## src/rtl/avalon_st_pkt_arbiter.sv

```systemverilog
// Packet-level round-robin arbiter: merges NUM_SRC Avalon-ST sources into one sink,
// locking the grant from the first granted beat until that source's eop beat transfers.
module avalon_st_pkt_arbiter #(
    parameter int unsigned  NUM_SRC    = 4,
    parameter int unsigned  DATA_WIDTH = 32,
    localparam int unsigned EMPTY_W    = $clog2(DATA_WIDTH),
    localparam int unsigned IDX_W      = $clog2(NUM_SRC)
) (
    input  logic                          clk,
    input  logic                          rst_n,
    input  logic [NUM_SRC-1:0]            in_vld,
    output logic [NUM_SRC-1:0]            in_rdy,
    input  logic [NUM_SRC-1:0]            in_sop,
    input  logic [NUM_SRC-1:0]            in_eop,
    input  logic [NUM_SRC*DATA_WIDTH-1:0] in_data,
    input  logic [NUM_SRC*EMPTY_W-1:0]    in_empty,
    output logic                          out_vld,
    input  logic                          out_rdy,
    output logic                          out_sop,
    output logic                          out_eop,
    output logic [DATA_WIDTH-1:0]         out_data,
    output logic [EMPTY_W-1:0]            out_empty,
    output logic [IDX_W-1:0]              grant_idx,
    output logic                          busy
);

    typedef enum logic {StIdle, StLock} state_e;

    state_e                 state_q, state_d;
    logic [IDX_W-1:0]       grant_q, grant_d;
    logic [IDX_W-1:0]       last_q, last_d;
    logic [IDX_W-1:0]       pick_idx;
    logic                   pick_found;
    int unsigned            cand;
    logic [IDX_W-1:0]       cand_idx;
    logic                   sel_vld, sel_sop, sel_eop;
    logic [DATA_WIDTH-1:0]  sel_data;
    logic [EMPTY_W-1:0]     sel_empty;

    // Scan starts one past the previous packet owner so every requester is reached in turn.
    always_comb begin
        pick_idx   = last_q;
        pick_found = 1'b0;
        cand       = 0;
        cand_idx   = '0;
        for (int unsigned i = 1; i <= NUM_SRC; i++) begin
            cand     = (32'(last_q) + i) % NUM_SRC;
            cand_idx = IDX_W'(cand);
            if (!pick_found && in_vld[cand_idx]) begin
                pick_found = 1'b1;
                pick_idx   = cand_idx;
            end
        end
    end

    always_comb begin
        sel_vld   = 1'b0;
        sel_sop   = 1'b0;
        sel_eop   = 1'b0;
        sel_data  = '0;
        sel_empty = '0;
        for (int unsigned i = 0; i < NUM_SRC; i++) begin
            if (grant_q == IDX_W'(i)) begin
                sel_vld   = in_vld[i];
                sel_sop   = in_sop[i];
                sel_eop   = in_eop[i];
                sel_data  = in_data[i*DATA_WIDTH +: DATA_WIDTH];
                sel_empty = in_empty[i*EMPTY_W +: EMPTY_W];
            end
        end
    end

    always_comb begin
        state_d   = state_q;
        grant_d   = grant_q;
        last_d    = last_q;
        in_rdy    = '0;
        out_vld   = 1'b0;
        out_sop   = 1'b0;
        out_eop   = 1'b0;
        out_data  = '0;
        out_empty = '0;
        unique case (state_q)
            StIdle: begin
                if (pick_found) begin
                    grant_d = pick_idx;
                    state_d = StLock;
                end
            end
            StLock: begin
                out_vld   = sel_vld;
                out_sop   = sel_sop;
                out_eop   = sel_eop;
                out_data  = sel_data;
                out_empty = sel_empty;
                for (int unsigned i = 0; i < NUM_SRC; i++) begin
                    if (grant_q == IDX_W'(i)) begin
                        in_rdy[i] = out_rdy;
                    end
                end
                if (sel_vld && out_rdy && sel_eop) begin
                    last_d  = grant_q;
                    state_d = StIdle;
                end
            end
            default: state_d = StIdle;
        endcase
    end

    // last_q resets to the top index so source 0 wins the first arbitration.
    always_ff @(posedge clk or negedge rst_n) begin
        if (!rst_n) begin
            state_q <= StIdle;
            grant_q <= '0;
            last_q  <= IDX_W'(NUM_SRC - 1);
        end else begin
            state_q <= state_d;
            grant_q <= grant_d;
            last_q  <= last_d;
        end
    end

    assign grant_idx = grant_q;
    assign busy      = (state_q == StLock);

endmodule

```

## config.mk

```make
export PLATFORM = ihp-sg13g2
export DESIGN_NAME = avalon_st_pkt_arbiter
export DESIGN_NICKNAME = d
export VERILOG_FILES = /design/src/rtl/avalon_st_pkt_arbiter.sv
export SDC_FILE = /design/constraint.sdc
export NUM_CORES = 1
export LEC_CHECK = 0
export ABC_AREA = 1
export BUFFER_PORTS_ARGS = -buffer_cell sg13g2_buf_4
export CAP_MARGIN = 20
export CORE_ASPECT_RATIO = 1.75
export CORE_MARGIN = 20
export CORE_UTILIZATION = 36
export DETAILED_ROUTE_END_ITERATION = 6
export GPL_TIMING_DRIVEN = 0
export PLACE_DENSITY = 0.88
export SLEW_MARGIN = 20
export SYNTH_ARGS = -nofsm -noshare
export SYNTH_HDL_FRONTEND = slang
export SYNTH_SLANG_ARGS = --single-unit
export TNS_END_PERCENT = 30
```

## constraint.sdc

```tcl
create_clock -name clk -period 2.2 [get_ports clk]
set_input_delay 0.33 -clock clk [delete_from_list [all_inputs] [get_ports clk]]
set_output_delay 0.33 -clock clk [all_outputs]
set_load 0.01 [all_outputs]
```

==> flow_summary.json, run 1 <==
{
  "ios": 210,
  "status": "finished, final reports clean",
  "drcViolationCount": 0,
  "p_leak_nw": 119,
  "endpoint": "out_data[17]",
  "drt_iter0_markers": 201,
  "finalCritPeriodShare_pct": 89.3,
  "slew_violations": 0,
  "row_count": 28,
  "switching_share_pct": 47.1,
  "synth_area_leaders": "a22oi_1, a21oi_1, nand2_1",
  "worstSetupPathType": "reg -> out",
  "synthToLayoutAreaGrowth_pct": 133,
  "fmax_mhz": 509,
  "grt_max_degree": 9,
  "post_cts_resized": 0,
  "antennaDiodeCount": 0,
  "crit_top_cell": "buf_4",
  "crit_family": "buffers and inverters",
  "p_switching_w": 0.00114,
  "cts.clk_slew.worst_paths_ns": 0.03,
  "fin_setup_tns_ns": 0,
  "pwr-share-clk_pct": 3.2,
  "crit_path_start_kind": "register",
  "drv_fanout": 0,
  "cts_tree": "built",
  "irDropWorstVdd_mv": 4.87,
  "slew_headroom_pct": 89.4,
  "tap-cell-count": 0,
  "cp_data_arrival_time_ns": 1.63,
  "ctsRootBufferMaster": "buf_4",
  "dieHeight_um": 149,
  "antenna_found_initial": 0,
  "cap_viol_max_count": 0,
  "setup_violations": 0,
  "synth_chip_area_um2": 2420,
  "cts_setup_buffers": 0,
  "timing.final.crit_period_ns": 1.96,
  "post_synth_instance_area_um2": 2430,
  "yosysWarnings": 1,
  "ys_ff_latch": 5,
  "path_buf_inv": 7,
  "cts_max_level": 1,
  "viasPerCell": 6.13,
  "fin_nets": 633,
  "place_hpwl_um": 13800,
  "grt_pass1_vias": 2485,
  "worst_slack_ns": 0.236,
  "dp_slack_ns": 0.452,
  "start_util_pct": 37.3,
  "seqPwrFrac_pct": 9.1,
  "crit_cells": 10,
  "yosysUniqueCellTypes": 20,
  "crit_path_top_delay_cell": "dfrbpq_1",
  "grt_pass1_wl_um": 21300,
  "crit_path_start": "grant_idx[0]$_DFFE_PN0P_",
  "combPwrFrac_pct": 87.7,
  "finalHoldViolations": 0,
  "reg2reg_slack_ns": 0.91,
  "synth_area_leader_cell": "a22oi_1",
  "core_um2": 6500,
  "synth_nets": 398,
  "cts_sinks": 5,
  "r2r_start": "last_q[0]$_DFFE_PN1P_",
  "worstMarginPinSlew_ns": 0.265,
  "syn_area_per_cell_um2": 10.3,
  "drive_gt1_share_pct": 50.1,
  "clock_latency_ns": 0.16,
  "ant_nets": 0,
  "hp-class": "reg -> reg",
  "gp_congestion": 0.687,
  "numCtsBuffers": 3,
  "grt_usage_pct": 13.6,
  "drtPass1Iterations": 4,
  "synthCells": 235,
  "finalWirelength_um": 15100,
  "end_kind": "primary output",
  "clock_path_buffers": 2,
  "cts.hold.buffers_added": 0,
  "die_width_um": 102,
  "yosys.area.top_type_share_pct": 35.4,
  "wl_per_cell_um": 32.3,
  "rr_worst_depth": 11,
  "critPathMaxStageDelay_ns": 0.22,
  "port_buffers": 209,
  "nFillCells": 268,
  "crit_required_ns": 1.87,
  "r2r-end": "grant_idx[1]$_DFFE_PN0P_",
  "grt-ovfl-total": 0,
  "synth_seq_area_share_pct": 10.1,
  "worstPathCellList": "inv_1 > nand2_1 > inv_1 > buf_4 > buf_1 > buf_4 > buf_1 > a22oi_1 > a21oi_1 > buf_4",
  "skew_ns": 0.00266,
  "rsz0062_at_grt": "false",
  "cp_max_fo": 8,
  "dieArea_um2": 15200,
  "internal_power_w": 0.00128,
  "power.density_nw_per_um2": 426,
  "vias": 2873
}
==> cell families (layout without fill, tap and decap cells) <==
family | after synthesis | count (layout) | synth area share (%)
XOR/XNOR | 2 | 2 | 1.20
buffers and inverters | 36 | 270 | 14.3
AO/OA/AOI/OAI | 124 | 124 | 52.4
AND/OR/NAND/NOR | 68 | 68 | 21.9
flip-flops | 5 | 5 | 10.1
==> layer usage <==
metal	up-vias	wire length, µm	share of wire, %	global-route usage (%)
Metal5	-	0	0	0
Metal4	0	905	6.0	0.266
Metal3	171	6300	42	18.2
Metal2	1346	7930	52	39.0
Metal1	1356	-	-	-
==> sequential cells by signal (all words and copies together) (netlist names) <==
name / cells
last_q: 2
busy: 1
grant_idx: 2
==> cells in the final DEF, fill, tap and decap left out, drive strengths merged, types with 2 or more instances in the layout <==
cell type	count
a21oi	41
a22oi	79
buf	254
dfrbpq	5
inv	16
nand2	43
nor2	21
nor2b	2
o21ai	4
==> worst register-to-register path, stage by stage, from the launching register on <==
cell      delay (ns)
dfrbpq_1        0.23
buf_8           0.10
buf_1           0.18
xor2_1          0.17
nand2_1         0.08
nand2_2         0.07
nor2_1          0.04
nor2_1          0.07
nand2_1         0.06
nand2_1         0.06
nand2_1         0.06
nand2_1         0.05
==> stage by stage <==
stage	util [%]	total power, W	instance area, µm²	cells	hold slack (ns)
after detailed placement	86.3	0.00231	5610	465	0.350
after CTS	87.1	0.00239	5660	469	0.352
after global routing	87.1	0.00257	5660	469	0.357
after global placement	84.0	0.00218	5460	444	0.342
final	87.1	0.00241	5660	469	0.360
after floorplan	-	0.00119	2430	235	0.335
==> final cells by class <==
type	instances	area, µm²	share of cell area [%]
Buffer	21	263	4.65
Clock buffer	3	43.5	0.769
Clock inverter	1	5.44	0.0962
Inverter	15	83.5	1.47
Multi-Input combinational cell	194	1830	32.4
Sequential cell	5	245	4.33
Timing Repair Buffer	230	3190	56.3
==> cell usage after synthesis <==
master	n
a22oi_1	79
a21oi_1	40
nand2_1	37
nor2_1	19
inv_1	14
buf_1	8
buf_4	8
nand2_2	6
dfrbpq_1	5
o21ai_1	4
buf_8	3
buf_2	2
nor2_2	2
nor2b_1	2
a21oi_2	1
inv_2	1
nor3_1	1
nor4_1	1
xnor2_1	1
xor2_1	1
==> power groups by stage <==
stage	combinational, W	clock, W	sequential, W
3_5_place_dp	0.00209	0	0.000220
4_1_cts	0.00209	0.0000777	0.000219
3_3_place_gp	0.00196	0	0.000218
6_report	0.00212	0.0000770	0.000219
2_1_floorplan	0.000983	0	0.000211
5_1_grt	0.00226	0.0000847	0.000225
==> worst min path at each step <==
stage | endpoint | start | cells after the start
after floorplan | busy$_DFF_PN0_ | busy$_DFF_PN0_ | 2
after global placement | last_q[0]$_DFFE_PN1P_ | grant_idx[0]$_DFFE_PN0P_ | 1
after detailed placement | last_q[1]$_DFFE_PN1P_ | grant_idx[1]$_DFFE_PN0P_ | 1
after CTS | last_q[0]$_DFFE_PN1P_ | grant_idx[0]$_DFFE_PN0P_ | 1
after global routing | last_q[1]$_DFFE_PN1P_ | rst_n | 1
final | last_q[1]$_DFFE_PN1P_ | grant_idx[1]$_DFFE_PN0P_ | 1
No activity file was read; power rests on OpenSTA's default activity.
==> inputs of run 2 (changes only) <==
- CORE_ASPECT_RATIO: 1.75 -> 0.9
==> run 2 against run 1 <==
  * The flow now stops in global placement (3_3_place_gp)
  * Synthesized area unchanged
  * Synthesized cell count unchanged
==> flow_summary.json, run 2 <==
{
  "ys_ff_latch": 5,
  "start_util_pct": 39.3,
  "synth_chip_area_um2": 2420,
  "synth_nets": 398,
  "post_synth_instance_area_um2": 2430,
  "status": "did not finish",
  "yosysUniqueCellTypes": 20,
  "yosys.cell_count.top_type": "a22oi_1",
  "synth_area_leaders": "a22oi_1, a21oi_1, nand2_1",
  "stop_stage": "global placement (3_3_place_gp)",
  "dieHeight_um": 118,
  "synth_area_leader_cell": "a22oi_1",
  "ios": 210,
  "tool.error": "[ERROR GPL-0301] Utilization 100.435 % exceeds 100%.",
  "synth_ff_type": "dfrbpq_1",
  "yosys.area.top_type_share_pct": 35.4,
  "synthCells": 235,
  "port_buffers": 209,
  "yosysWarnings": 1,
  "die_width_um": 127,
  "row_count": 19,
  "syn_area_per_cell_um2": 10.3,
  "synthTopCellsByCount": "a22oi_1, a21oi_1, nand2_1",
  "synth_seq_area_share_pct": 10.1
}
==> run 2: cell families after synthesis <==
kind of cell / after synthesis / share of synthesized area [%]
compound gates: 124 / 52.4
simple gates: 68 / 21.9
buf+inv: 36 / 14.3
flops: 5 / 10.1
xor+xnor: 2 / 1.20
==> inputs of run 3 (changes only) <==
- CORE_ASPECT_RATIO: 0.9 -> unset
- CORE_UTILIZATION: 36 -> 21
- PLACE_DENSITY: 0.88 -> unset
- PLACE_DENSITY_LB_ADDON: unset -> 0.15
==> run 3 against run 2 <==
  * The run now ends clean
==> flow_summary.json, run 3 (synthesis results as in run 1) <==
{
  "pwr-share-clk_pct": 3.2,
  "drt_iter0_markers": 132,
  "tap-cell-count": 0,
  "power.density_nw_per_um2": 422,
  "row_count": 27,
  "skew_ns": 0.00298,
  "port_buffers": 209,
  "grt_pass1_wl_um": 20900,
  "rsz0062_at_grt": "false",
  "cts.hold.buffers_added": 0,
  "hp-class": "reg -> reg",
  "combPwrFrac_pct": 87.7,
  "multi_input_area_um2": 1830,
  "cts.clk_slew.worst_paths_ns": 0.03,
  "antennaDiodeCount": 0,
  "place_hpwl_um": 13600,
  "die_width_um": 147,
  "synthToLayoutAreaGrowth_pct": 133,
  "status": "finished, final reports clean",
  "drive_gt1_share_pct": 50.1,
  "dieHeight_um": 147,
  "worstPathCellList": "nand2_1 > inv_1 > buf_2 > buf_1 > buf_4 > buf_1 > a22oi_1 > a21oi_1 > buf_4",
  "crit_family": "buffers and inverters",
  "slew_violations": 0,
  "cp_max_fo": 8,
  "fmax_mhz": 507,
  "timing.final.crit_period_ns": 1.97,
  "grt_usage_pct": 8.81,
  "dp.cells": 465,
  "start_util_pct": 22.2,
  "whs_ns": 0.355,
  "fin_cells": 469,
  "drtPass1Iterations": 4,
  "dieArea_um2": 21800,
  "seq_area_um2": 245,
  "cap_viol_max_count": 0,
  "ant_nets": 0,
  "clock_latency_ns": 0.16,
  "grt-ovfl-total": 0,
  "fin_setup_tns_ns": 0,
  "worstMarginPinSlew_ns": 0.230,
  "p_leak_nw": 381,
  "p_total_w": 0.00239,
  "clock_path_buffers": 2,
  "drcViolationCount": 0,
  "nFillCells": 682,
  "core_um2": 10900,
  "worstSetupPathType": "reg -> out",
  "finalWirelength_um": 14900,
  "cts_setup_buffers": 0,
  "end_kind": "primary output",
  "ios": 210,
  "crit_path_top_delay_cell": "dfrbpq_1",
  "antenna_found_initial": 0,
  "crit_path_start_kind": "register",
  "grt_pass1_vias": 2571,
  "post_cts_resized": 0,
  "setup_violations": 0,
  "gp_congestion": 0.649,
  "finalCritPeriodShare_pct": 89.6,
  "wl_per_cell_um": 31.8,
  "crit_required_ns": 1.87,
  "grt_max_degree": 9,
  "numCtsBuffers": 3,
  "drv_fanout": 0,
  "p_switching_w": 0.00111,
  "slew_headroom_pct": 90.8,
  "viasPerCell": 5.52,
  "switching_share_pct": 46.6,
  "path_buf_inv": 6,
  "layout_commonest_cell": "buf_4",
  "cts_tree": "built",
  "seqPwrFrac_pct": 9.1,
  "ctsRootBufferMaster": "buf_4",
  "critPathMaxStageDelay_ns": 0.24,
  "irDropWorstVdd_mv": 6.26,
  "vias": 2588,
  "most-common-layout-cells": "buf_4, a22oi_1, a21oi_1",
  "cp_data_arrival_time_ns": 1.64,
  "fin_nets": 633,
  "cts_sinks": 5,
  "finalHoldViolations": 0,
  "cts_max_level": 1,
  "internal_power_w": 0.00128
}
==> run 3: layout make-up <==
type / instances / share of cell area, %
Multi-Input combinational cell: 194 / 32.4
Clock buffer: 3 / 0.769
Sequential cell: 5 / 4.33
Buffer: 21 / 4.65
Inverter: 15 / 1.47
Clock inverter: 1 / 0.0962
Timing Repair Buffer: 230 / 56.3
==> run 3: power by group through the flow <==
stage	logic [W]	clock network, W	registers [W]
2_1_floorplan	0.000983	0	0.000211
3_3_place_gp	0.00200	0	0.000220
3_5_place_dp	0.00210	0	0.000221
4_1_cts	0.00210	0.0000770	0.000220
5_1_grt	0.00227	0.0000820	0.000226
6_report	0.00210	0.0000758	0.000218
==> run 3: through the flow <==
stage          area, µm²  setup WS, ns  utilization (%)
2_1_floorplan       2430          1.06                -
3_3_place_gp        5460         0.772             50.0
3_5_place_dp        5610         0.409             51.4
4_1_cts             5660         0.233             51.8
5_1_grt             5660        0.0700             51.8
6_report            5660         0.229             51.8
==> run 3: per-layer routing <==
metal | wire (µm) | up-vias | global-route usage (%)
Metal1 | - | 1352 | -
Metal2 | 7680 | 1202 | 21.5
Metal3 | 7100 | 32 | 14.5
Metal4 | 137 | 2 | 0
Metal5 | 7 | - | 0
==> run 3: worst paths after layout <==
| check | start | to | slack (ns) | cells after the start |
|---|---|---|---|---|
| max in group asynchronous | rst_n | grant_idx[1]$_DFFE_PN0P_ | 1.81 | 1 |
| worst max register to register | last_q[0]$_DFFE_PN1P_ | grant_idx[1]$_DFFE_PN0P_ | 0.97 | 12 |
| worst min register to register | grant_idx[1]$_DFFE_PN0P_ | last_q[1]$_DFFE_PN1P_ | 0.36 | 1 |
| min in group asynchronous | rst_n | last_q[0]$_DFFE_PN1P_ | 0.37 | 1 |
| worst min-delay path | grant_idx[1]$_DFFE_PN0P_ | last_q[1]$_DFFE_PN1P_ | 0.36 | 1 |
| worst max-delay path | grant_idx[0]$_DFFE_PN0P_ | out_data[16] | 0.23 | 9 |
==> inputs of run 4 (changes only) <==
- CORE_MARGIN: 20 -> 30
==> run 4 against run 3 <==
  * Worst setup slack worse by 0.0055 ns
  * Final cell count unchanged
  * Non-clock buffer count unchanged
  * Sequential share of layout area unchanged
  * Critical path depth unchanged
  * Design area unchanged
  * Wire length up 11%
  * Maximum frequency down 0.28%
  * Sequential power about the same
  * Hold slack better by 0.0092 ns
  * Utilization down 1.9 points
  * Critical path type unchanged
==> flow_summary.json, run 4 (synthesis results as in run 1) <==
{
  "status": "finished, final reports clean",
  "numCtsBuffers": 3,
  "cp_data_arrival_time_ns": 1.65,
  "min_path_cells": 2,
  "ctsRootBufferMaster": "buf_4",
  "drive_gt1_share_pct": 50.1,
  "critPathMaxStageDelay_ns": 0.26,
  "setup_violations": 0,
  "drcViolationCount": 0,
  "antennaDiodeCount": 0,
  "route.metal3.wl_um": 7880,
  "final_util_pct": 50.0,
  "die_width_um": 167,
  "gp_congestion": 0.631,
  "layout_commonest_cell": "buf_4",
  "cts_tree": "built",
  "wl_per_cell_um": 35.4,
  "cts.hold.buffers_added": 0,
  "cts.clk_slew.worst_paths_ns": 0.03,
  "wl_metal4_um": 222,
  "r2r-end": "grant_idx[1]$_DFFE_PN0P_",
  "cts_max_level": 1,
  "grt-ovfl-total": 0,
  "ant_nets": 0,
  "cts_sinks": 5,
  "skew_ns": 0.00249,
  "r2r_start": "last_q[0]$_DFFE_PN1P_",
  "crit_path_top_delay_cell": "dfrbpq_1",
  "dieArea_um2": 28000,
  "crit_path_start": "grant_idx[0]$_DFFE_PN0P_",
  "most-common-layout-cells": "buf_4, a22oi_1, a21oi_1",
  "timing.final.crit_period_ns": 1.98,
  "post_cts_resized": 0,
  "drv_fanout": 0,
  "antenna_found_initial": 0,
  "slew_violations": 0,
  "slew_headroom_pct": 90.2,
  "p_total_w": 0.00239,
  "hp-class": "reg -> reg",
  "start_util_pct": 21.4,
  "finalHoldViolations": 0,
  "crit_path_start_kind": "register",
  "crit_top_cell": "buf_4",
  "routedLengthmetal2_um": 8490,
  "power.density_nw_per_um2": 422,
  "drtPass1Iterations": 4,
  "finalWirelength_um": 16600,
  "clock_latency_ns": 0.16,
  "cp_max_fo": 8,
  "fin_setup_tns_ns": 0,
  "worstMarginPinSlew_ns": 0.247,
  "port_buffers": 209,
  "core_um2": 11300,
  "grt_max_degree": 9,
  "end_kind": "primary output",
  "fmax_mhz": 506,
  "rr_worst_depth": 10,
  "grt_pass1_vias": 2649,
  "ios": 210,
  "dp.cells": 465,
  "grt_pass1_wl_um": 23200,
  "vias": 2550,
  "worstSetupPathType": "reg -> out",
  "fin_nets": 633,
  "drt_iter0_markers": 124,
  "place_hpwl_um": 15300,
  "irDropWorstVdd_mv": 8.80,
  "crit_required_ns": 1.87,
  "tap-cell-count": 0,
  "reg2reg_slack_ns": 1.02,
  "finalCritPeriodShare_pct": 89.8,
  "viasPerCell": 5.44,
  "whs_ns": 0.365,
  "nFillCells": 741,
  "row_count": 28,
  "dieHeight_um": 167,
  "rsz0062_at_grt": "false",
  "synthToLayoutAreaGrowth_pct": 133,
  "holdPathEnd": "busy$_DFF_PN0_",
  "p_leak_nw": 403,
  "cts_setup_buffers": 0,
  "grt_usage_pct": 7.69,
  "worstPathCellList": "nand2_1 > inv_1 > buf_4 > buf_1 > buf_4 > buf_1 > a22oi_1 > a21oi_1 > buf_4",
  "clock_path_buffers": 2,
  "fin_cells": 469,
  "cap_viol_max_count": 0,
  "hold_start": "busy$_DFF_PN0_"
}
-- run 4: layout make-up --
| class | instances | area, µm² | area share, % |
|---|---|---|---|
| clock inverters | 1 | 5.44 | 0.0962 |
| flip-flops and latches | 5 | 245 | 4.33 |
| plain buffers | 21 | 263 | 4.65 |
| inverters | 15 | 83.5 | 1.47 |
| multi-input cells | 194 | 1830 | 32.4 |
| repair buffers | 230 | 3190 | 56.3 |
| clock buffers | 3 | 43.5 | 0.769 |
-- run 4: metal layers --
metal | track usage (%) | share of wire (%)
Metal5 | 0 | 0
Metal4 | 0.127 | 1.3
Metal2 | 18.3 | 51
Metal3 | 12.9 | 47
-- run 4: report_power, final --
part	switching, W	internal, W
combinational	0.00105	0.00105
clock	0.0000243	0.0000509
sequential	0.0000408	0.000178
-- run 4: worst max-delay path: cells and delay by family, from the launching register on --
family | cells | cell delay (ns)
DFF | 1 | 0.26
AOI/OAI and AO/OA | 2 | 0.21
and+or+nand+nor | 1 | 0.13
buffers and inverters | 6 | 0.89
-- run 4: stage by stage --
stage | cell area, µm² | setup WS, ns
3_5_place_dp | 5610 | 0.392
5_1_grt | 5660 | 0.0691
4_1_cts | 5660 | 0.212
2_1_floorplan | 2430 | 1.06
3_3_place_gp | 5460 | 0.763
6_report | 5660 | 0.224
-- run 4: how the worst max path moves through the flow --
stage,endpoint,slack [ns],cells past startpoint
2_1_floorplan,out_data[11],1.06,6
6_report,out_data[18],0.22,9
3_5_place_dp,out_data[30],0.39,10
4_1_cts,out_data[30],0.21,10
3_3_place_gp,out_data[12],0.76,7
5_1_grt,out_data[15],0.07,10
